Note: the PDK is modified. The flow below ran on ASAP7 with modified .lib files, in which the cells' delays, pin capacitances and power were randomly rescaled. The results are therefore not those of the original ASAP7. The other PDK files (.lef, .gds, wire RC) are unchanged.

File: config.mk
export PLATFORM = asap7
export DESIGN_NAME = mips_dbg_sequencer_flat
export DESIGN_NICKNAME = d
export VERILOG_FILES = /design/src/rtl/mips_dbg_sequencer_if.sv /design/src/rtl/mips_dbg_sequencer.sv /design/src/flat_wrapper.sv
export SDC_FILE = /design/constraint.sdc
export NUM_CORES = 1
export LEC_CHECK = 0
export ABC_CLOCK_PERIOD_IN_PS = 380
export BUFFER_PORTS_ARGS = -buffer_cell BUFx2_ASAP7_75t_R
export CORE_ASPECT_RATIO = 1.4
export CORE_MARGIN = 1.2
export CORE_UTILIZATION = 50
export CORNER = WC
export CTS_CLUSTER_DIAMETER = 25
export DETAILED_ROUTE_END_ITERATION = 6
export PLACE_DENSITY = 0.79
export SKIP_LAST_GASP = 1
export SYNTH_ARGS = -nofsm -noshare
export SYNTH_HDL_FRONTEND = slang
export SYNTH_SLANG_ARGS = --single-unit
export WC_NLDM_LIB_FILES = /design/modified/asap7sc7p5t_AO_RVT_SS_nldm_211120.lib /design/modified/asap7sc7p5t_INVBUF_RVT_SS_nldm_220122.lib /design/modified/asap7sc7p5t_OA_RVT_SS_nldm_211120.lib /design/modified/asap7sc7p5t_SIMPLE_RVT_SS_nldm_211120.lib /design/modified/asap7sc7p5t_SEQ_RVT_SS_nldm_220123.lib
File: constraint.sdc
# times in ps, capacitances in fF
create_clock -name clk -period 380 [get_ports clk]
set_input_delay 57 -clock clk [delete_from_list [all_inputs] [get_ports clk]]
set_output_delay 57 -clock clk [all_outputs]
set_load 0.5 [all_outputs]
File: src/rtl/mips_dbg_sequencer_if.sv
`default_nettype none
// +----------------------------------------------------------------------------+
// | mips_dbg_sequencer_if : UART FIFO / pipeline debug-port bundle             |
// | Revision : 1.0                                                             |
// +----------------------------------------------------------------------------+
interface mips_dbg_sequencer_if #(
  parameter int NB_REG  = 32,
  parameter int NB_BYTE = 8
);
  logic [NB_BYTE-1:0] rx_data;
  logic               rx_valid;
  logic               tx_full;
  logic [NB_REG-1:0]  reg_data;
  logic [NB_REG-1:0]  mem_data;
  logic               halt;
  logic [NB_BYTE-1:0] tx_data;
  logic               tx_wr;
  logic               w_mem;
  logic [NB_REG-1:0]  inst;
  logic [NB_REG-1:0]  addr_inst;
  logic               enable;
  logic               reset_mips;

  modport master (
    input  rx_data, rx_valid, tx_full, reg_data, mem_data, halt,
    output tx_data, tx_wr, w_mem, inst, addr_inst, enable, reset_mips
  );

  modport slave (
    output rx_data, rx_valid, tx_full, reg_data, mem_data, halt,
    input  tx_data, tx_wr, w_mem, inst, addr_inst, enable, reset_mips
  );
endinterface
`default_nettype wire

File: src/rtl/mips_dbg_sequencer.sv
`default_nettype none
// +----------------------------------------------------------------------------+
// | mips_dbg_sequencer : host command sequencer for the MIPS debug port        |
// | Revision : 1.0                                                             |
// +----------------------------------------------------------------------------+
module mips_dbg_sequencer #(
  parameter int NB_REG      = 32,
  parameter int NB_BYTE     = 8,
  parameter int N_REGS      = 32,
  parameter int N_MEM_WORDS = 16
) (
  input  wire logic             clk,
  input  wire logic             rst,
  mips_dbg_sequencer_if.master  dbg
);
  localparam int BYTES_PER_WORD = NB_REG / NB_BYTE;
  localparam int BC_W           = $clog2(BYTES_PER_WORD);
  localparam int MAX_N          = (N_REGS > N_MEM_WORDS) ? N_REGS : N_MEM_WORDS;
  localparam int IDX_W          = (MAX_N > 1) ? $clog2(MAX_N) : 1;

  localparam logic [NB_BYTE-1:0] CMD_LOAD  = NB_BYTE'(8'h4C);
  localparam logic [NB_BYTE-1:0] CMD_RUN   = NB_BYTE'(8'h52);
  localparam logic [NB_BYTE-1:0] CMD_STEP  = NB_BYTE'(8'h53);
  localparam logic [NB_BYTE-1:0] ACK_BYTE  = NB_BYTE'(8'h06);
  localparam logic [BC_W-1:0]    LAST_BYTE = BC_W'(BYTES_PER_WORD - 1);
  localparam logic [IDX_W-1:0]   LAST_REG  = IDX_W'(N_REGS - 1);
  localparam logic [IDX_W-1:0]   LAST_MEM  = IDX_W'(N_MEM_WORDS - 1);

  typedef enum logic [3:0] {
    IDLE, LD_CNT, LD_BYTE, LD_WRITE, LD_RST, LD_ACK,
    RUN, STEP, D_ADDR, D_WAIT, D_SEND, D_TRAIL
  } state_t;

  state_t             state, state_nx;
  logic [8:0]         word_cnt, word_cnt_nx;
  logic [8:0]         word_idx, word_idx_nx;
  logic [IDX_W-1:0]   dump_idx, dump_idx_nx;
  logic               mem_phase, mem_phase_nx;
  logic [BC_W-1:0]    byte_cnt, byte_cnt_nx;
  logic [NB_REG-1:0]  shreg, shreg_nx;
  logic [NB_REG-1:0]  addr_hold, addr_out;

  always_ff @(posedge clk) begin
    if (rst) begin
      state     <= IDLE;
      word_cnt  <= '0;
      word_idx  <= '0;
      dump_idx  <= '0;
      mem_phase <= 1'b0;
      byte_cnt  <= '0;
      shreg     <= '0;
      addr_hold <= '0;
    end else begin
      state     <= state_nx;
      word_cnt  <= word_cnt_nx;
      word_idx  <= word_idx_nx;
      dump_idx  <= dump_idx_nx;
      mem_phase <= mem_phase_nx;
      byte_cnt  <= byte_cnt_nx;
      shreg     <= shreg_nx;
      addr_hold <= addr_out;
    end
  end

  always_comb begin
    state_nx       = state;
    word_cnt_nx    = word_cnt;
    word_idx_nx    = word_idx;
    dump_idx_nx    = dump_idx;
    mem_phase_nx   = mem_phase;
    byte_cnt_nx    = byte_cnt;
    shreg_nx       = shreg;
    addr_out       = addr_hold;
    dbg.tx_data    = '0;
    dbg.tx_wr      = 1'b0;
    dbg.w_mem      = 1'b0;
    dbg.inst       = '0;
    dbg.enable     = 1'b0;
    dbg.reset_mips = 1'b0;

    unique case (state)
      IDLE: begin
        if (dbg.rx_valid) begin
          if (dbg.rx_data == CMD_LOAD)      state_nx = LD_CNT;
          else if (dbg.rx_data == CMD_RUN)  state_nx = RUN;
          else if (dbg.rx_data == CMD_STEP) state_nx = STEP;
        end
      end
      LD_CNT: begin
        if (dbg.rx_valid) begin
          // A count byte of zero stands for a full 256-word image
          word_cnt_nx = (dbg.rx_data == '0) ? 9'd256 : 9'(dbg.rx_data);
          word_idx_nx = '0;
          byte_cnt_nx = '0;
          state_nx    = LD_BYTE;
        end
      end
      LD_BYTE: begin
        if (dbg.rx_valid) begin
          shreg_nx    = {shreg[NB_REG-NB_BYTE-1:0], dbg.rx_data};
          byte_cnt_nx = byte_cnt + 1'b1;
          if (byte_cnt == LAST_BYTE) state_nx = LD_WRITE;
        end
      end
      LD_WRITE: begin
        dbg.w_mem   = 1'b1;
        dbg.inst    = shreg;
        addr_out    = NB_REG'({word_idx, 2'b00});
        word_idx_nx = word_idx + 9'd1;
        state_nx    = (word_idx == word_cnt - 9'd1) ? LD_RST : LD_BYTE;
      end
      LD_RST: begin
        dbg.reset_mips = 1'b1;
        state_nx       = LD_ACK;
      end
      LD_ACK: begin
        dbg.tx_data = ACK_BYTE;
        dbg.tx_wr   = !dbg.tx_full;
        if (!dbg.tx_full) state_nx = IDLE;
      end
      // Enable is gated by halt in the same cycle so a retired HALT never advances
      RUN: begin
        dbg.enable = !dbg.halt;
        if (dbg.halt) state_nx = D_ADDR;
      end
      STEP: begin
        dbg.enable = !dbg.halt;
        state_nx   = D_ADDR;
      end
      D_ADDR: begin
        addr_out = mem_phase ? NB_REG'({dump_idx, 2'b00}) : NB_REG'(dump_idx);
        state_nx = D_WAIT;
      end
      D_WAIT: begin
        shreg_nx    = mem_phase ? dbg.mem_data : dbg.reg_data;
        byte_cnt_nx = '0;
        state_nx    = D_SEND;
      end
      D_SEND: begin
        dbg.tx_data = shreg[NB_REG-1 -: NB_BYTE];
        dbg.tx_wr   = !dbg.tx_full;
        if (!dbg.tx_full) begin
          shreg_nx    = shreg << NB_BYTE;
          byte_cnt_nx = byte_cnt + 1'b1;
          if (byte_cnt == LAST_BYTE) begin
            state_nx = D_ADDR;
            if (!mem_phase) begin
              if (dump_idx == LAST_REG) begin
                mem_phase_nx = 1'b1;
                dump_idx_nx  = '0;
              end else begin
                dump_idx_nx = dump_idx + 1'b1;
              end
            end else if (dump_idx == LAST_MEM) begin
              mem_phase_nx = 1'b0;
              dump_idx_nx  = '0;
              state_nx     = D_TRAIL;
            end else begin
              dump_idx_nx = dump_idx + 1'b1;
            end
          end
        end
      end
      D_TRAIL: begin
        dbg.tx_data = NB_BYTE'(dbg.halt);
        dbg.tx_wr   = !dbg.tx_full;
        if (!dbg.tx_full) state_nx = IDLE;
      end
      default: state_nx = IDLE;
    endcase

    dbg.addr_inst = addr_out;
  end
endmodule
`default_nettype wire

File: src/flat_wrapper.sv
// flat-port wrapper written by rule: the top's interface ports become plain ports
module mips_dbg_sequencer_flat 
#(
  parameter int NB_REG      = 32,
  parameter int NB_BYTE     = 8,
  parameter int N_REGS      = 32,
  parameter int N_MEM_WORDS = 16
)
  (clk, rst, dbg_rx_data, dbg_rx_valid, dbg_tx_full, dbg_reg_data, dbg_mem_data, dbg_halt, dbg_tx_data, dbg_tx_wr, dbg_w_mem, dbg_inst, dbg_addr_inst, dbg_enable, dbg_reset_mips);
  mips_dbg_sequencer_if #(.NB_REG(NB_REG), .NB_BYTE(NB_BYTE)) dbg_i ();
  input  wire logic clk;
  input  wire logic rst;
  input wire logic [$bits(dbg_i.rx_data)-1:0] dbg_rx_data;
  input wire logic [$bits(dbg_i.rx_valid)-1:0] dbg_rx_valid;
  input wire logic [$bits(dbg_i.tx_full)-1:0] dbg_tx_full;
  input wire logic [$bits(dbg_i.reg_data)-1:0] dbg_reg_data;
  input wire logic [$bits(dbg_i.mem_data)-1:0] dbg_mem_data;
  input wire logic [$bits(dbg_i.halt)-1:0] dbg_halt;
  output wire logic [$bits(dbg_i.tx_data)-1:0] dbg_tx_data;
  output wire logic [$bits(dbg_i.tx_wr)-1:0] dbg_tx_wr;
  output wire logic [$bits(dbg_i.w_mem)-1:0] dbg_w_mem;
  output wire logic [$bits(dbg_i.inst)-1:0] dbg_inst;
  output wire logic [$bits(dbg_i.addr_inst)-1:0] dbg_addr_inst;
  output wire logic [$bits(dbg_i.enable)-1:0] dbg_enable;
  output wire logic [$bits(dbg_i.reset_mips)-1:0] dbg_reset_mips;
  assign dbg_i.rx_data = dbg_rx_data;
  assign dbg_i.rx_valid = dbg_rx_valid;
  assign dbg_i.tx_full = dbg_tx_full;
  assign dbg_i.reg_data = dbg_reg_data;
  assign dbg_i.mem_data = dbg_mem_data;
  assign dbg_i.halt = dbg_halt;
  assign dbg_tx_data = dbg_i.tx_data;
  assign dbg_tx_wr = dbg_i.tx_wr;
  assign dbg_w_mem = dbg_i.w_mem;
  assign dbg_inst = dbg_i.inst;
  assign dbg_addr_inst = dbg_i.addr_inst;
  assign dbg_enable = dbg_i.enable;
  assign dbg_reset_mips = dbg_i.reset_mips;
  mips_dbg_sequencer #(.NB_REG(NB_REG), .NB_BYTE(NB_BYTE), .N_REGS(N_REGS), .N_MEM_WORDS(N_MEM_WORDS)) u_core (.clk(clk), .rst(rst), .dbg(dbg_i));
endmodule
File: asap7_excerpts/config.mk
# From asap7/config.mk (excerpt)
# The design's config.mk overrides what is set with ?=.
export DONT_USE_CELLS          = *x1p*_ASAP7* *xp*_ASAP7*
export DONT_USE_CELLS          += SDF* ICG*
export MIN_ROUTING_LAYER       ?= M2
export MIN_CLK_ROUTING_LAYER   ?= M4
export MAX_ROUTING_LAYER       ?= M7
File: asap7_excerpts/tech.lef
# From asap7/lef/asap7_tech_1x_201209.lef (excerpt)
LAYER M2
  TYPE ROUTING ;
  DIRECTION HORIZONTAL ;
  WIDTH 0.018 ;
  PITCH 0.045 0.036 ;
END M2
LAYER M3
  TYPE ROUTING ;
  DIRECTION VERTICAL ;
  PITCH 0.036 ;
  WIDTH 0.018 ;
END M3
LAYER M4
  TYPE ROUTING ;
  DIRECTION HORIZONTAL ;
  PITCH 0.048 ;
  WIDTH 0.024 ;
END M4
LAYER M5
  TYPE ROUTING ;
  DIRECTION VERTICAL ;
  PITCH 0.048 ;
  WIDTH 0.024 ;
END M5
LAYER M6
  TYPE ROUTING ;
  DIRECTION HORIZONTAL ;
  PITCH 0.064 ;
  WIDTH 0.032 ;
END M6
LAYER M7
  TYPE ROUTING ;
  DIRECTION VERTICAL ;
  PITCH 0.064 ;
  WIDTH 0.032 ;
  TYPE ROUTING ;
  DIRECTION VERTICAL ;
END M7
# From asap7/lef/asap7sc7p5t_28_R_1x_220121a.lef (excerpt)
SITE asap7sc7p5t
  CLASS CORE ;
  SIZE 0.054 BY 0.270 ;
END asap7sc7p5t
File: asap7_excerpts/setRC.tcl
# From asap7/setRC.tcl (excerpt)
# kohm/um and fF/um, for estimates until the routed wires are extracted.
set_layer_rc -layer M2 -resistance 4.62311E-02 -capacitance 1.84542E-01
set_layer_rc -layer M3 -resistance 3.63251E-02 -capacitance 1.53955E-01
set_layer_rc -layer M4 -resistance 2.03083E-02 -capacitance 1.89434E-01
set_layer_rc -layer M5 -resistance 1.93005E-02 -capacitance 1.71593E-01
set_layer_rc -layer M6 -resistance 1.18619E-02 -capacitance 1.76146E-01
set_layer_rc -layer M7 -resistance 1.25311E-02 -capacitance 1.47030E-01
set_wire_rc -signal -resistance 3.23151E-02 -capacitance 1.73323E-01
set_wire_rc -clock -resistance 5.13971E-02 -capacitance 1.44549E-01
File: asap7_excerpts/modified/cells.lib
/* modified .lib (not the original values) */
/* Excerpt of the modified library that the flow read. It holds, for a selection of cell families,
   the type with the most instances after synthesis of run 1. It also covers part of the worst setup
   path after layout of run 1. Delay tables are given for some arcs of that path, cut to the rows
   and columns near its slews and loads. Where several tables fit an arc's edges, the slowest sets
   its delay; tables that set no delay on this path are left out. The other tables are samples, cut
   to their first index points. All files have the units and conditions of the first. Other cells,
   attributes and tables are omitted. */
/* /design/modified/asap7sc7p5t_AO_RVT_SS_nldm_211120.lib (modified) */
library (asap7sc7p5t_AO_RVT_SS_nldm_211120) {
  delay_model : table_lookup;
  capacitive_load_unit (1,ff);
  leakage_power_unit : "1pW";
  time_unit : "1ps";
  voltage_unit : "1V";
  nom_voltage : 0.63;
  lu_table_template (delay_template_7x7_x1) {
    variable_1 : input_net_transition;
    variable_2 : total_output_net_capacitance;
  }
  cell (AO21x1_ASAP7_75t_R) {
    area : 0.08748;
    leakage_power () {
      value : 2505.04;
    }
    pin (Y) {
      direction : output;
      function : "(A1 * A2) + (B)";
      timing () {
        related_pin : "A1";
        timing_sense : positive_unate;
        timing_type : combinational;
        cell_rise (delay_template_7x7_x1) {
          index_1 ("5, 10");
          index_2 ("0.72, 1.44, 2.88");
          values ( \
            "19.1337, 23.2052, 30.7066", \
            "20.1128, 24.1868, 31.687" \
          );
        }
      }
    }
    pin (A1) {
      direction : input;
      capacitance : 0.478491;
      rise_capacitance : 0.478491;
      fall_capacitance : 0.471566;
    }
    pin (A2) {
      direction : input;
      capacitance : 0.491274;
      rise_capacitance : 0.491053;
      fall_capacitance : 0.491274;
    }
    pin (B) {
      direction : input;
      capacitance : 0.492101;
      rise_capacitance : 0.488567;
      fall_capacitance : 0.492101;
    }
  }
}
/* /design/modified/asap7sc7p5t_INVBUF_RVT_SS_nldm_220122.lib (modified) */
library (asap7sc7p5t_INVBUF_RVT_SS_nldm_211120) {
  lu_table_template (delay_template_7x7_x1) {
    variable_1 : input_net_transition;
    variable_2 : total_output_net_capacitance;
  }
  power_lut_template (power_template_7x7_x1) {
    variable_1 : input_transition_time;
    variable_2 : total_output_net_capacitance;
  }
  cell (BUFx2_ASAP7_75t_R) {
    area : 0.0729;
    leakage_power () {
      value : 3470.06;
    }
    pin (Y) {
      direction : output;
      function : "A";
      internal_power () {
        related_pin : "A";
        rise_power (power_template_7x7_x1) {
          index_1 ("5, 10");
          index_2 ("1.44, 2.88");
          values ( \
            "0.221833, 0.231937", \
            "0.218766, 0.228532" \
          );
        }
      }
    }
    pin (A) {
      direction : input;
      capacitance : 0.48624;
      rise_capacitance : 0.48624;
      fall_capacitance : 0.48612;
    }
  }
  cell (BUFx3_ASAP7_75t_R) {
    area : 0.08748;
    pin (Y) {
      direction : output;
      function : "A";
      timing () {
        related_pin : "A";
        timing_sense : positive_unate;
        timing_type : combinational;
        cell_rise (delay_template_7x7_x1) {
          index_1 ("20, 40, 80");
          index_2 ("1.44, 2.88");
          values ( \
            "20.6288, 23.4666", \
            "25.7249, 28.5955", \
            "33.0983, 36.0872" \
          );
        }
      }
    }
    pin (A) {
      direction : input;
      capacitance : 0.564199;
      rise_capacitance : 0.56415;
      fall_capacitance : 0.564199;
    }
  }
  cell (INVx1_ASAP7_75t_R) {
    area : 0.04374;
    leakage_power () {
      value : 1555.75;
    }
    pin (Y) {
      direction : output;
      function : "!A";
      timing () {
        related_pin : "A";
        timing_sense : negative_unate;
        timing_type : combinational;
        cell_fall (delay_template_7x7_x1) {
          index_1 ("10, 20, 40, 80");
          index_2 ("0.72, 1.44");
          values ( \
            "8.53273, 11.4537", \
            "11.3231, 14.6737", \
            "15.2685, 20.0035", \
            "20.5909, 27.4167" \
          );
        }
      }
    }
    pin (A) {
      direction : input;
      capacitance : 0.463013;
      rise_capacitance : 0.463013;
      fall_capacitance : 0.46249;
    }
  }
}
/* /design/modified/asap7sc7p5t_OA_RVT_SS_nldm_211120.lib (modified) */
library (asap7sc7p5t_OA_RVT_SS_nldm_211120) {
  lu_table_template (delay_template_7x7_x1) {
    variable_1 : input_net_transition;
    variable_2 : total_output_net_capacitance;
  }
  power_lut_template (power_template_7x7_x1) {
    variable_1 : input_transition_time;
    variable_2 : total_output_net_capacitance;
  }
  cell (OA211x2_ASAP7_75t_R) {
    area : 0.11664;
    leakage_power () {
      value : 2469.19;
    }
    pin (Y) {
      direction : output;
      function : "(A1 * B * C) + (A2 * B * C)";
      internal_power () {
        related_pin : "C";
        when : "(!A1 * A2 * B)";
        rise_power (power_template_7x7_x1) {
          index_1 ("5, 10");
          index_2 ("1.44, 2.88, 5.76");
          values ( \
            "0.20477, 0.210136, 0.217766", \
            "0.203807, 0.209189, 0.216889" \
          );
        }
      }
    }
    pin (A1) {
      direction : input;
      capacitance : 0.303187;
      rise_capacitance : 0.301536;
      fall_capacitance : 0.303187;
    }
    pin (A2) {
      direction : input;
      capacitance : 0.32254;
      rise_capacitance : 0.32254;
      fall_capacitance : 0.322239;
    }
    pin (B) {
      direction : input;
      capacitance : 0.244511;
      rise_capacitance : 0.244511;
      fall_capacitance : 0.241156;
    }
    pin (C) {
      direction : input;
      capacitance : 0.251355;
      rise_capacitance : 0.251355;
      fall_capacitance : 0.24674;
    }
  }
  cell (OA222x2_ASAP7_75t_R) {
    area : 0.17496;
    pin (Y) {
      direction : output;
      function : "(A1 * B1 * C1) + (A1 * B1 * C2) + (A1 * B2 * C1) + (A1 * B2 * C2) + (A2 * B1 * C1) + (A2 * B1 * C2) + (A2 * B2 * C1) + (A2 * B2 * C2)";
      timing () {
        related_pin : "C2";
        timing_sense : positive_unate;
        timing_type : combinational;
        when : "(!A1 * A2 * !B1 * B2 * !C1)";
        cell_fall (delay_template_7x7_x1) {
          index_1 ("10, 20");
          index_2 ("1.44, 2.88");
          values ( \
            "43.7459, 49.2538", \
            "45.8748, 51.3924" \
          );
        }
      }
    }
    pin (A1) {
      direction : input;
      capacitance : 0.366958;
      rise_capacitance : 0.366605;
      fall_capacitance : 0.366958;
    }
    pin (A2) {
      direction : input;
      capacitance : 0.337418;
      rise_capacitance : 0.334971;
      fall_capacitance : 0.337418;
    }
    pin (B1) {
      direction : input;
      capacitance : 0.336987;
      rise_capacitance : 0.336987;
      fall_capacitance : 0.333905;
    }
    pin (B2) {
      direction : input;
      capacitance : 0.307962;
      rise_capacitance : 0.307962;
      fall_capacitance : 0.307513;
    }
    pin (C1) {
      direction : input;
      capacitance : 0.339305;
      rise_capacitance : 0.339305;
      fall_capacitance : 0.335573;
    }
    pin (C2) {
      direction : input;
      capacitance : 0.319153;
      rise_capacitance : 0.319153;
      fall_capacitance : 0.318123;
    }
  }
}
/* /design/modified/asap7sc7p5t_SIMPLE_RVT_SS_nldm_211120.lib (modified) */
library (asap7sc7p5t_SIMPLE_RVT_SS_nldm_211120) {
  lu_table_template (delay_template_7x7_x1) {
    variable_1 : input_net_transition;
    variable_2 : total_output_net_capacitance;
  }
  cell (AND3x1_ASAP7_75t_R) {
    area : 0.08748;
    leakage_power () {
      value : 3015.6;
    }
    pin (Y) {
      direction : output;
      function : "(A * B * C)";
      timing () {
        related_pin : "A";
        timing_sense : positive_unate;
        timing_type : combinational;
        cell_rise (delay_template_7x7_x1) {
          index_1 ("5, 10, 20");
          index_2 ("0.72, 1.44, 2.88");
          values ( \
            "25.2431, 29.8352, 37.8018", \
            "26.196, 30.761, 38.7504", \
            "28.3801, 32.9586, 40.9424" \
          );
        }
      }
    }
    pin (A) {
      direction : input;
      capacitance : 0.477341;
      rise_capacitance : 0.47593;
      fall_capacitance : 0.477341;
    }
    pin (B) {
      direction : input;
      capacitance : 0.444686;
      rise_capacitance : 0.444686;
      fall_capacitance : 0.436726;
    }
    pin (C) {
      direction : input;
      capacitance : 0.443998;
      rise_capacitance : 0.443998;
      fall_capacitance : 0.434501;
    }
  }
  cell (NAND2x1_ASAP7_75t_R) {
    area : 0.08748;
    leakage_power () {
      value : 1468.66;
    }
    pin (Y) {
      direction : output;
      function : "(!A) + (!B)";
      timing () {
        related_pin : "A";
        timing_sense : negative_unate;
        timing_type : combinational;
        cell_rise (delay_template_7x7_x1) {
          index_1 ("5, 10");
          index_2 ("0.72, 1.44");
          values ( \
            "12.8318, 16.9005", \
            "14.2412, 18.345" \
          );
        }
      }
    }
    pin (A) {
      direction : input;
      capacitance : 0.850907;
      rise_capacitance : 0.850907;
      fall_capacitance : 0.821026;
    }
    pin (B) {
      direction : input;
      capacitance : 0.850488;
      rise_capacitance : 0.850404;
      fall_capacitance : 0.850488;
    }
  }
  cell (NOR2x1_ASAP7_75t_R) {
    area : 0.08748;
    leakage_power () {
      value : 1636.56;
    }
    pin (Y) {
      direction : output;
      function : "(!A * !B)";
      timing () {
        related_pin : "A";
        timing_sense : negative_unate;
        timing_type : combinational;
        cell_rise (delay_template_7x7_x1) {
          index_1 ("5, 10");
          index_2 ("0.72, 1.44, 2.88");
          values ( \
            "18.2676, 24.3592, 36.4095", \
            "20.4056, 26.5424, 38.6422" \
          );
        }
      }
    }
    pin (A) {
      direction : input;
      capacitance : 0.714556;
      rise_capacitance : 0.69395;
      fall_capacitance : 0.714556;
    }
    pin (B) {
      direction : input;
      capacitance : 0.726297;
      rise_capacitance : 0.726297;
      fall_capacitance : 0.724988;
    }
  }
  cell (OR3x1_ASAP7_75t_R) {
    area : 0.08748;
    leakage_power () {
      value : 1213.76;
    }
    pin (Y) {
      direction : output;
      function : "(A) + (B) + (C)";
    }
    pin (A) {
      direction : input;
      capacitance : 0.554671;
      rise_capacitance : 0.554671;
      fall_capacitance : 0.553923;
    }
    pin (B) {
      direction : input;
      capacitance : 0.516012;
      rise_capacitance : 0.509352;
      fall_capacitance : 0.516012;
    }
    pin (C) {
      direction : input;
      capacitance : 0.516538;
      rise_capacitance : 0.507515;
      fall_capacitance : 0.516538;
    }
  }
  cell (OR3x2_ASAP7_75t_R) {
    area : 0.10206;
    pin (Y) {
      direction : output;
      function : "(A) + (B) + (C)";
      timing () {
        related_pin : "B";
        timing_sense : positive_unate;
        timing_type : combinational;
        cell_fall (delay_template_7x7_x1) {
          index_1 ("10, 20");
          index_2 ("1.44, 2.88, 5.76, 11.52");
          values ( \
            "53.6664, 60.0379, 70.0978, 86.6412", \
            "55.789, 62.1458, 72.1975, 88.7688" \
          );
        }
      }
    }
    pin (A) {
      direction : input;
      capacitance : 0.555237;
      rise_capacitance : 0.555237;
      fall_capacitance : 0.554266;
    }
    pin (B) {
      direction : input;
      capacitance : 0.513848;
      rise_capacitance : 0.506638;
      fall_capacitance : 0.513848;
    }
    pin (C) {
      direction : input;
      capacitance : 0.543679;
      rise_capacitance : 0.53512;
      fall_capacitance : 0.543679;
    }
  }
  cell (XNOR2x2_ASAP7_75t_R) {
    area : 0.16038;
    leakage_power () {
      value : 3575.16;
    }
    pin (Y) {
      direction : output;
      function : "(A * B) + (!A * !B)";
      timing () {
        related_pin : "A";
        timing_sense : positive_unate;
        timing_type : combinational;
        when : "B";
        cell_rise (delay_template_7x7_x1) {
          index_1 ("5, 10");
          index_2 ("1.44, 2.88, 5.76");
          values ( \
            "31.2591, 37.028, 46.9956", \
            "32.5564, 38.3273, 48.2959" \
          );
        }
      }
    }
    pin (A) {
      direction : input;
      capacitance : 0.839038;
      rise_capacitance : 0.838281;
      fall_capacitance : 0.839038;
    }
    pin (B) {
      direction : input;
      capacitance : 0.798676;
      rise_capacitance : 0.798676;
      fall_capacitance : 0.719493;
    }
  }
}
/* /design/modified/asap7sc7p5t_SEQ_RVT_SS_nldm_220123.lib (modified) */
library (asap7sc7p5t_SEQ_RVT_SS_nldm_220123) {
  lu_table_template (delay_template_7x7) {
    variable_1 : input_net_transition;
    variable_2 : total_output_net_capacitance;
  }
  power_lut_template (passive_power_template_7x1) {
    variable_1 : input_transition_time;
  }
  cell (DFFHQNx1_ASAP7_75t_R) {
    area : 0.2916;
    leakage_power () {
      value : 3463.06;
    }
    pin (QN) {
      direction : output;
      function : "IQN";
      timing () {
        related_pin : "CLK";
        timing_sense : non_unate;
        timing_type : rising_edge;
        cell_rise (delay_template_7x7) {
          index_1 ("20, 40, 80");
          index_2 ("0.72, 1.44");
          values ( \
            "58.0169, 63.9692", \
            "63.32, 69.2718", \
            "71.3778, 77.3524" \
          );
        }
      }
    }
    pin (CLK) {
      direction : input;
      capacitance : 0.317113;
      rise_capacitance : 0.317063;
      fall_capacitance : 0.317113;
      internal_power () {
        when : "(!D * !QN)";
        fall_power (passive_power_template_7x1) {
          index_1 ("5, 10");
          values ( \
            "0.704031, 0.70075" \
          );
        }
      }
    }
    pin (D) {
      direction : input;
      capacitance : 0.372555;
      rise_capacitance : 0.372555;
      fall_capacitance : 0.368246;
    }
    ff (IQN,IQNN) {
      clocked_on : "CLK";
      next_state : "!D";
    }
  }
}
Results with the modified .lib:
# ---- Cells and area after synthesis of run 1, for the excerpt's cell types
# cell_type count area_um2
set synth_cells_by_type {}
lappend synth_cells_by_type {INVx1 98 4.287}
lappend synth_cells_by_type {DFFHQNx1 94 27.410}
lappend synth_cells_by_type {BUFx2 89 6.488}
lappend synth_cells_by_type {NAND2x1 71 6.211}
lappend synth_cells_by_type {OA211x2 68 7.932}
lappend synth_cells_by_type {AO21x1 45 3.937}
lappend synth_cells_by_type {AND3x1 44 3.849}
lappend synth_cells_by_type {OR3x1 38 3.324}
lappend synth_cells_by_type {NOR2x1 34 2.974}
lappend synth_cells_by_type {XNOR2x2 12 1.925}
lappend synth_cells_by_type {OA222x2 3 0.525}
lappend synth_cells_by_type {BUFx3 2 0.175}
lappend synth_cells_by_type {{other types (26)} 134 15.367}
lappend synth_cells_by_type {{all cells} 732 84.404}

# ---- Worst setup path after layout of run 1, arc by arc
# Extracted parasitics: loads include the wires, and delays are computed at the effective capacitance, not at the whole load.
dict set report layout_launch {
  kind {flip-flop to output port}
  launch_clk_at_ps 68.6
}
# cell_type arc edge_in_out input_wire_delay_ps input_transition_ps fanout load_cap_fF arc_delay_ps out_arrival_ps
set layout_arcs {}
lappend layout_arcs {DFFHQNx1 {CLK to QN} {rise to rise} 0.0 30.8 2 1.25 65.2 133.8}
lappend layout_arcs {INVx1 {A to Y} {rise to fall} 0.1 27.9 2 1.27 15.8 149.7}
lappend layout_arcs {BUFx3 {A to Y} {fall to fall} 0.1 16.8 4 3.21 25.0 174.8}
lappend layout_arcs {OR3x2 {B to Y} {fall to fall} 0.1 14.0 5 4.60 66.4 241.3}
lappend layout_arcs {OR2x2 {A to Y} {fall to fall} 1.0 41.3 2 1.07 42.7 285.1}
lappend layout_arcs {OA222x2 {C2 to Y} {fall to fall} 0.1 15.5 1 0.98 43.1 328.3}
lappend layout_arcs {OAI21x1 {B to Y} {fall to rise} 0.1 16.3 2 1.27 12.3 340.8}
lappend layout_arcs {BUFx3 {A to Y} {rise to rise} 0.2 27.6 1 0.66 21.0 362.0}
dict set report layout_capture {
  arrival_ps 362.0
  required_time_ps 323.0
  setup_slack_ps -39.0
}

Results with the modified .lib:
==> summary.md, run 1 <==
| Metric | Value |
|---|---|
| Status | finished with violations |
| Failing checks | setup timing |
| CTS sink count | 94 |
| Std-Cell Rows | 56 |
| Ports | 153 |
| Final setup margin | -39.0 ps |
| Hold Fails Final Rpt | 0 |
| R2r worst-path depth | 6 |
| Post-route design area | 100 µm² |
| Fmax | 2390 MHz |
| Setup Crit Path Kind | flip-flop to primary output |
| Most used DFF post-synth | DFFHQNx1 |
| Period minus WS final | 419 ps |
| CTS tree | done |
| M4 wire len | 183 µm |
| Syn_area_per_cell | 0.115 µm² |
| DRT iter0 DRCs | 160 |
| Hold/Removal Path Class | input port to flip-flop |
| Htree depth | 3 |
| Worst hold stages | 2 |
| Mapped Area | 84.4 µm² |
| Yosys top cell by area | DFFHQNx1 |
| Die ar. | 238 µm² |
| Vias in the first global route | 6224 |
| Congestion Overflow GR | 0 |
| Capturing point of the worst reg2reg path | u_core.dump_idx[3] |
| Via density | 6.94 |
| Max Slew Vio Count | 0 |
| Detail Route Antenna Nets | 0 |
| Mapped Cells | 732 |
| Core area | 165 µm² |
| Layout cell share with drive strength beyond 1 | 0.448 |
| CP arrival | 362 ps |
| Post-DP HPWL | 1.44 mm |
| PwrDens | 9650 mW/mm² |
| First-pass GRT wire length | 3.01 mm |
| CTS Buf Count | 9 |
| Power Total | 969 µW |
| Synthesized Nets | 809 |
| Leak | 2.34 µW |
| GP Congestion | 0.564 |
| Synth area leaders | DFFHQNx1, OA211x2, BUFx2 |
| Placed Area | 95.0 µm² |
| Critical Path Start | u_core.state[0] |
| YS warnings | 1 |
| Slew margin rel. | 0.652 |
| Bufs on Longest Clock Path | 2 |
| Root Driver | BUFx4 |
| Count of cell types in the netlist | 38 |
| Largest net degree at the start of global routing | 57 |
| Die width | 13.4 µm |
| Flops & latches, synth | 94 |
| Crit path max fanout | 5 |
| Slew @ Worst Pin | 111 ps |
| Post-synthesis sequential area ratio | 0.325 |
| First-pass DRT Iterations | 4 |
| Most frequent cell after synthesis | INVx1 |
| M3 Wirelength | 977 µm |
| Worst reg-to-reg setup slack | 7 ps |
| DR WL/cell | 1.99 µm |
| Total track usage | 0.0953 |
| CP Capture Type | primary output |
| Synth top area share | 0.325 |
| Layout Skew | 5.13 ps |
| Clk pin slew, worst setup/hold paths | 31 ps |
| Fin nets | 938 |
| Routed WL | 1.94 mm |
| Period utilisation layout | 1.10 |
| Layout area overhead | 18.9% |
| Antenna diodes | 0 |
| WL M2 | 675 µm |
| Hold path startpoint | dbg_rx_data[3] |
| Residual DRC count | 0 |
| CP startpoint kind | flip-flop |
| Final setup viols | 32 |
| Via Count | 6791 |
| RSZ-0062 raised after global routing | yes |
| Chip height | 17.8 µm |
| Reg2Reg Launch Point | u_core.state[1] |
| Peak supply drop | 5260 µV |
| Clk Latency, worst-skew pair | 70 ps |
| CP required | 323 ps |
| Hold EP | u_core.word_cnt[3] |
| Commonest cells post-synth | INVx1, DFFHQNx1, BUFx2, NAND2x1, OA211x2 |
| Asr flop ratio synth | 0 |
| Max-Cap Viols | 0 |
| Buffers on Ports | 152 |
| Initial core utilization | 0.512 |
## cells in the final DEF, fill, tap and decap left out, types with 9 or more instances in the layout
cell type    n
OAI21x1     10
INVx1       94
BUFx4        9
OA211x2     68
XNOR2x2     12
OR3x1       37
BUFx3       68
BUFx6f       9
AO21x1      45
BUFx2      136
NOR2x1      28
NAND2x1     68
AND2x2      28
OR4x1       16
DFFHQNx1    94
AOI21x1     11
AND3x1      44
## per-stage QoR
step / TNS [ps] / cells / util / hold slack (ps) / setup WS (ps)
finish: -978 / 978 / 0.609 / 32.3 / -39.0
global route: -1367 / 978 / 0.609 / 28.5 / -49.9
CTS: -1003 / 968 / 0.600 / 30.4 / -36.3
detailed placement: -19.9 / 940 / 0.576 / 73.0 / -12.0
global placement: -11.6 / 940 / 0.576 / 73.0 / -7.91
floorplan: -80.3 / 732 / - / 67.6 / -35.3
## power breakdown
group | switching, µW | internal, µW | leakage (µW) | total (µW)
clock network | 74.1 | 71.0 | 0.0587 | 145
registers | 14.6 | 434 | 0.261 | 448
logic | 138 | 236 | 2.02 | 375
total | 226 | 740 | 2.34 | 969
## layout make-up
| type | count | area, µm² |
|---|---|---|
| Clock buffer | 9 | 0.919 |
| Clock inverter | 7 | 1.01 |
| Fill cell | 886 | 64.6 |
| Inverter | 99 | 4.45 |
| Multi-Input combinational cell | 441 | 45.7 |
| Sequential cell | 94 | 27.4 |
| Tap cell | 112 | 3.27 |
| Timing Repair Buffer | 216 | 17.7 |
## metal layers
metal  track usage  part of all wire  vias to the layer above
M4          0.0235             0.094                       94
M2           0.204              0.35                     3584
M3           0.199              0.50                      420
M5          0.0367             0.055                        0
M6               0                 0                        0
M7               0                 0                        -
M1               -                 -                     2693
## sequential cells by signal, summed over array words and instances, names as in the netlist
register,cells
u_core.addr_hold,32
u_core.byte_cnt,2
u_core.dump_idx,5
u_core.mem_phase,1
u_core.shreg,32
u_core.state,4
u_core.word_cnt,9
u_core.word_idx,9
## repair_timing
action,4_1_cts,5_1_grt
setup buffers,11,10
endpoints found under the setup margin,59,71
hold buffers,0,0
pin swaps,8,7
hold endpoints to repair,0,0
resized for setup,28,22
cloned,1,1
## cells by family (layout without fill, tap and decap cells)
family          Yosys count  after routing  share of synthesized area
compound gates          167            167                      0.225
xor+xnor                 17             17                     0.0323
buf+inv                 197            331                      0.142
flops                    94             94                      0.325
simple gates            257            257                      0.276
## worst max path at each step
stage                                     to
after CTS                   dbg_addr_inst[3]
after floorplan           u_core.dump_idx[3]
final                       dbg_addr_inst[3]
after detailed placement     u_core.state[3]
after global routing        dbg_addr_inst[3]
after global placement       u_core.state[3]
## critical path, stage by stage (launching register included)
cell      delay [ps]
DFFHQNx1          65
INVx1             16
BUFx3             25
OR3x2             66
OR2x2             43
OA222x2           43
OAI21x1           12
BUFx3             21
Note: power is estimated with default switching activity, not from simulation.
==> run 2, diff against run 1 <==
--- a/config.mk
+++ b/config.mk
@@ -5,16 +5,15 @@
 export SDC_FILE = /design/constraint.sdc
 export NUM_CORES = 1
 export LEC_CHECK = 0
-export ABC_CLOCK_PERIOD_IN_PS = 380
+export ABC_CLOCK_PERIOD_IN_PS = 510
 export BUFFER_PORTS_ARGS = -buffer_cell BUFx2_ASAP7_75t_R
 export CORE_ASPECT_RATIO = 1.4
 export CORE_MARGIN = 1.2
-export CORE_UTILIZATION = 50
+export CORE_UTILIZATION = 55
 export CORNER = WC
 export CTS_CLUSTER_DIAMETER = 25
 export DETAILED_ROUTE_END_ITERATION = 6
-export PLACE_DENSITY = 0.79
-export SKIP_LAST_GASP = 1
+export PLACE_DENSITY = 0.82
 export SYNTH_ARGS = -nofsm -noshare
 export SYNTH_HDL_FRONTEND = slang
 export SYNTH_SLANG_ARGS = --single-unit
==> constraint.sdc (replaced) <==
# times in ps, capacitances in fF
create_clock -name clk -period 510 [get_ports clk]
set_input_delay 76.5 -clock clk [delete_from_list [all_inputs] [get_ports clk]]
set_output_delay 76.5 -clock clk [all_outputs]
set_load 0.5 [all_outputs]
Results with the modified .lib:
==> run 2 against run 1 <==
  * The flow now finishes without violations
  * Critical endpoint is now dbg_addr_inst[24]
  * Largest cell class unchanged
  * Critical path depth fell by 2
  * Clock power fell by 33%
  * Worst setup slack improved by 64 ps
  * Via count fell by 3.6%
  * Final cell count fell by 5.4%
==> summary.md, run 2 (synthesis gave the netlist of run 1 again) <==
| Metric | Value |
|---|---|
| Clk pin slew, worst setup/hold paths | 29 ps (was 31 ps) |
| CTS tree | done (unchanged) |
| GR Util M3 | 0.212 (was 0.199) |
| Crit path max fanout | 38 (was 5) |
| DRT iter0 DRCs | 195 (was 160) |
| Placed Area | 92.7 µm² (was 95.0 µm²) |
| Detail Route Antenna Nets | 0 (unchanged) |
| Period utilisation layout | 0.950 |
| GP Congestion | 0.554 (was 0.564) |
| Commonest non-fill, non-tap cell in the layout | BUFx2 (unchanged) |
| PwrDens | 7050 mW/mm² (was 9650 mW/mm²) |
| Root Driver | BUFx4 (unchanged) |
| First-pass DRT Iterations | 4 (unchanged) |
| Layout area overhead | 11.7% (was 18.9%) |
| Clk Latency, worst-skew pair | 69 ps (was 70 ps) |
| M2 Track Usage GR | 0.212 (was 0.204) |
| Gr busiest metal | M2 (unchanged) |
| RSZ-0062 raised after global routing | no (was yes) |
| Total track usage | 0.0999 (was 0.0953) |
| R2r worst-path depth | 6 (unchanged) |
| Largest registers | u_core.addr_hold (32), u_core.shreg (32) (unchanged) |
| Placement Setup Slack | 73.7 ps (was -12.0 ps) |
| GR Layer Usage M4 | 0.0256 (was 0.0235) |
| Die width | 12.9 µm (was 13.4 µm) |
| CP Capture Type | primary output (unchanged) |
| Bufs on Longest Clock Path | 2 (unchanged) |
| Fmax | 2060 MHz |
| CTS sink count | 94 (unchanged) |
| Post-DP HPWL | 1.41 mm (was 1.44 mm) |
| Vias in the first global route | 6222 (was 6224) |
| Max Slew Vio Count | 0 (unchanged) |
| Hold Fails Final Rpt | 0 (unchanged) |
| Core area | 149 µm² (was 165 µm²) |
| Leak | 2.01 µW (was 2.34 µW) |
| Peak supply drop | 2510 µV (was 5260 µV) |
| CTS Buf Count | 9 (unchanged) |
| Via density | 7.08 (was 6.94) |
| Ports | 153 (unchanged) |
| Layout cell share with drive strength beyond 1 | 0.400 (was 0.448) |
| Setup TNS | 0 ps (was -978 ps) |
| Via Count | 6545 (was 6791) |
| Most frequent cells in the layout | BUFx2, INVx1, DFFHQNx1, NAND2x1, OA211x2 (was BUFx2, INVx1, DFFHQNx1) |
| Setup Crit Path Kind | flip-flop to primary output (unchanged) |
| Final setup margin | 25.3 ps (was -39.0 ps) |
| CP startpoint kind | flip-flop (unchanged) |
| First-pass GRT wire length | 2.90 mm (was 3.01 mm) |
| Buffers on Ports | 152 (unchanged) |
| Slew margin rel. | 0.241 (was 0.652) |
| Layout Skew | 4.87 ps (was 5.13 ps) |
| Chip height | 17.1 µm (was 17.8 µm) |
| Residual DRC count | 0 (unchanged) |
| Largest net degree at the start of global routing | 57 (unchanged) |
| Hold/Removal Path Class | input port to flip-flop (unchanged) |
| DR WL/cell | 2.02 µm (was 1.99 µm) |
| Status | complete, no violations (was finished with violations) |
| Period minus WS final | 485 ps |
| Max-Cap Viols | 0 (unchanged) |
| Fin nets | 892 (was 938) |
| Routed WL | 1.86 mm (was 1.94 mm) |
| Initial core utilization | 0.566 (was 0.512) |
| CP required | 434 ps (was 323 ps) |
| Slew @ Worst Pin | 243 ps (was 111 ps) |
| Std-Cell Rows | 53 (was 56) |
| Antenna diodes | 0 (unchanged) |
| Congestion Overflow GR | 0 (unchanged) |
| Htree depth | 3 (unchanged) |
| CP arrival | 408 ps (was 362 ps) |
| Worst hold stages | 2 (unchanged) |
| Final setup viols | 0 (was 32) |
| Post-CTS Hold Buffers | 0 (unchanged) |
| Post-route design area | 94.3 µm² (was 100 µm²) |
| Die ar. | 220 µm² (was 238 µm²) |
run 2: worst max-delay path, cell delays in order (launching register included):
cell and delay (ps):
DFFHQNx1 103, OR3x1 80, NAND2x2 39, BUFx6f 44, NOR2x1 35, BUFx2 27
run 2: through the flow:
step	power, µW	utilization	hold WS, ps	std cells
finish	665	0.632	53.1	925
global route	679	0.632	50.4	925
CTS	662	0.631	52.7	924
detailed placement	575	0.622	73.0	909
global placement	571	0.622	72.9	909
floorplan	582	-	71.0	732
run 2: layer usage:
| metal | vias up | routed length (µm) |
|---|---|---|
| M7 | - | 0 |
| M6 | 0 | 0 |
| M5 | 2 | 94 |
| M4 | 91 | 189 |
| M3 | 420 | 940 |
| M2 | 3432 | 640 |
| M1 | 2600 | - |
run 2: cell type report:
cell class	count	area (µm²)
well taps	106	3.09
clock buffers	9	0.919
clock inverters	6	0.539
fillers	819	54.8
inverters	99	4.36
repair buffers	170	12.9
flip-flops and latches	94	27.4
multi-input cells	441	45.1
run 2: report_power, final:
group	switching (µW)	internal, µW
logic	91.8	138
clock network	48.2	48.2
registers	13.9	324
run 2: path summary, 6_finish.rpt:
kind / from / endpoint / slack, ps
setup / recovery: u_core.state[3] / dbg_addr_inst[24] / 25
hold / removal: dbg_rx_data[5] / u_core.word_cnt[5] / 53
setup reg to reg: u_core.state[3] / u_core.shreg[22] / 81
hold reg to reg: u_core.addr_hold[19] / u_core.addr_hold[19] / 73
run 2: timing repair:
item,4_1_cts,5_1_grt
endpoints found under the setup margin,0,23
setup buffers,0,1
hold endpoints to repair,0,0
resized for setup,0,1
==> run 3, diff against run 2 <==
--- a/config.mk
+++ b/config.mk
@@ -7,7 +7,7 @@
 export LEC_CHECK = 0
 export ABC_CLOCK_PERIOD_IN_PS = 510
 export BUFFER_PORTS_ARGS = -buffer_cell BUFx2_ASAP7_75t_R
-export CORE_ASPECT_RATIO = 1.4
+export CORE_ASPECT_RATIO = 0.7
 export CORE_MARGIN = 1.2
 export CORE_UTILIZATION = 55
 export CORNER = WC
Results with the modified .lib:
==> run 3 against run 2 <==
  * Clock-buffer cell count unchanged
  * Sequential share of layout area increased by 0.088 points
  * Critical path depth unchanged
  * Via count about the same
  * Clock skew decreased by 0.078 ps
  * Routed wire length decreased by 2.6%
  * Power increased by 1.9%
  * Sequential power about the same
  * Largest cell class unchanged
  * Largest power group unchanged
==> summary.md, run 3 (synthesis gave the netlist of run 1 again) <==
| Metric | Value |
|---|---|
| Layout area overhead | 11.5% (was 11.7%) |
| CTS Buf Count | 9 (unchanged) |
| Congestion Overflow GR | 0 (unchanged) |
| Commonest non-fill, non-tap cell in the layout | BUFx2 (unchanged) |
| Hold Fails Final Rpt | 0 (unchanged) |
| CP arrival | 409 ps (was 408 ps) |
| CP startpoint kind | flip-flop (unchanged) |
| Max-Cap Viols | 0 (unchanged) |
| Setup Crit Path Kind | flip-flop to primary output (unchanged) |
| Fmax | 2060 MHz (about the same) |
| Detail Route Antenna Nets | 0 (unchanged) |
| Final-layout fill cell count | 802 (was 819) |
| Leak | 2.00 µW (was 2.01 µW) |
| Sequential Power Share | 0.499 (was 0.508) |
| Layout Cells excl Fill | 893 (was 925) |
| Clk Latency, worst-skew pair | 69 ps (about the same) |
| Final setup viols | 0 (unchanged) |
| Total track usage | 0.0969 (was 0.0999) |
| Routed WL | 1.82 mm (was 1.86 mm) |
| Fin nets | 891 (was 892) |
| Peak supply drop | 2890 µV (was 2510 µV) |
| Initial core utilization | 0.573 (was 0.566) |
| Buffers on Ports | 152 (unchanged) |
| Antenna diodes | 0 (unchanged) |
| Sw Share | 0.235 (was 0.231) |
| Largest registers | u_core.addr_hold (32), u_core.shreg (32) (unchanged) |
| Htree depth | 3 (unchanged) |
| CP Capture Type | primary output (unchanged) |
| DR WL/cell | 2.03 µm (was 2.02 µm) |
| First-pass GRT wire length | 2.87 mm (was 2.90 mm) |
| CP required | 434 ps (about the same) |
| Bufs on Longest Clock Path | 2 (unchanged) |
| Worst path cell trace | OR3x1 -> NAND2x2 -> BUFx6f -> NOR2x1 -> BUFx2 (unchanged) |
| Logic pwr share | 0.343 (was 0.347) |
| Slew @ Worst Pin | 242 ps (was 243 ps) |
| Period minus WS final | 485 ps (about the same) |
| Int Pwr | 517 µW (was 509 µW) |
| Hold/Removal Path Class | input port to flip-flop (unchanged) |
| GP Congestion | 0.568 (was 0.554) |
| Crit path max fanout | 45 (was 38) |
| Vias in the first global route | 5963 (was 6222) |
| Ports | 153 (unchanged) |
| Most frequent cells in the layout | BUFx2, INVx1, DFFHQNx1, NAND2x1, OA211x2 (unchanged) |
| CTS sink count | 94 (unchanged) |
| Crit path largest cell delay | 101 ps (was 103 ps) |
| Clk pin slew, worst setup/hold paths | 30 ps (was 29 ps) |
| Period utilisation layout | 0.951 (was 0.950) |
| Status | complete, no violations (unchanged) |
| Power Total | 678 µW (was 665 µW) |
| Layout cell share with drive strength beyond 1 | 0.402 (was 0.400) |
| PwrDens | 7210 mW/mm² (was 7050 mW/mm²) |
| CP max-delay cell | DFFHQNx1 (unchanged) |
| Layout Skew | 4.79 ps (was 4.87 ps) |
| Setup TNS | 0 ps (unchanged) |
| Die ar. | 220 µm² (about the same) |
| Core area | 147 µm² (was 149 µm²) |
| Slew margin rel. | 0.242 (was 0.241) |
| Via density | 7.33 (was 7.08) |
| First-pass DRT Iterations | 4 (unchanged) |
| Chip height | 12.8 µm (was 17.1 µm) |
| Clk pwr share | 0.158 (was 0.145) |
| Max Slew Vio Count | 0 (unchanged) |
| Post-DP HPWL | 1.38 mm (was 1.41 mm) |
| Die width | 17.2 µm (was 12.9 µm) |
| CTS tree | done (unchanged) |
| Largest net degree at the start of global routing | 60 (was 57) |
| RSZ-0062 raised after global routing | no (unchanged) |
| Std-Cell Rows | 37 (was 53) |
| Dpl cells | 873 (was 909) |
| Via Count | 6542 (was 6545) |
| Residual DRC count | 0 (unchanged) |
| Root Driver | BUFx4 (unchanged) |
| Net switching power figure | 159 µW (was 154 µW) |
| DRT iter0 DRCs | 168 (was 195) |
==> run 3: per-layer routing <==
metal  global-route usage  vias up  wire length, µm
M1                      -     2599                -
M2                  0.235     3409              744
M3                  0.178      437              822
M4                 0.0326       95              178
M5                 0.0276        2               70
M6                      0        0                0
M7                      0        -                0
==> run 3: critical path: cells and delay by family (launching register included) <==
kind,cells,cell delay [ps]
flip-flops,1,101
AND/OR/NAND/NOR,3,151
buffers and inverters,2,71
==> run 3: final timing paths <==
check	slack, ps	cells past startpoint	endpoint	from
worst max register to register	76	7	u_core.dump_idx[3]	u_core.state[2]
worst min-delay path	51	2	u_core.word_cnt[4]	dbg_rx_data[4]
worst min register to register	73	2	u_core.addr_hold[22]	u_core.addr_hold[22]
worst max-delay path	25	5	dbg_addr_inst[19]	u_core.state[3]
==> run 3: layout make-up <==
type                    count  area (µm²)  share of cell area
clock buffers               9       0.919             0.00976
flip-flops and latches     94        27.4               0.292
well taps                  74        2.16              0.0229
multi-input cells         441        45.1               0.479
clock inverters             7        1.43              0.0152
repair buffers            169        12.7               0.135
inverters                  99        4.36              0.0463
==> run 3: stage by stage <==
stage / util / hold slack (ps) / area, µm² / setup slack, ps
2_1_floorplan: - / 71.0 / 84.4 / 88.6
5_1_grt: 0.639 / 48.2 / 94.1 / 9.36
3_5_place_dp: 0.620 / 72.5 / 91.3 / 66.7
4_1_cts: 0.636 / 50.7 / 93.7 / 4.33
6_report: 0.639 / 51.1 / 94.1 / 24.9
3_3_place_gp: 0.620 / 73.1 / 91.3 / 78.6
==> run 3: power groups by stage <==
stage	combinational (µW)	clock, µW	sequential (µW)
floorplan	237	0	346
global placement	218	0	350
detailed placement	222	0	350
CTS	222	108	340
global route	241	113	339
finish	232	107	338
==> run 3: timing repair <==
item / CTS / global route
hold endpoints to repair: 0 / 0
setup buffers: 0 / 4
pin swaps: 0 / 0
hold buffers: 0 / 0
gates resized for setup: 1 / 1
setup endpoints to repair: 22 / 23
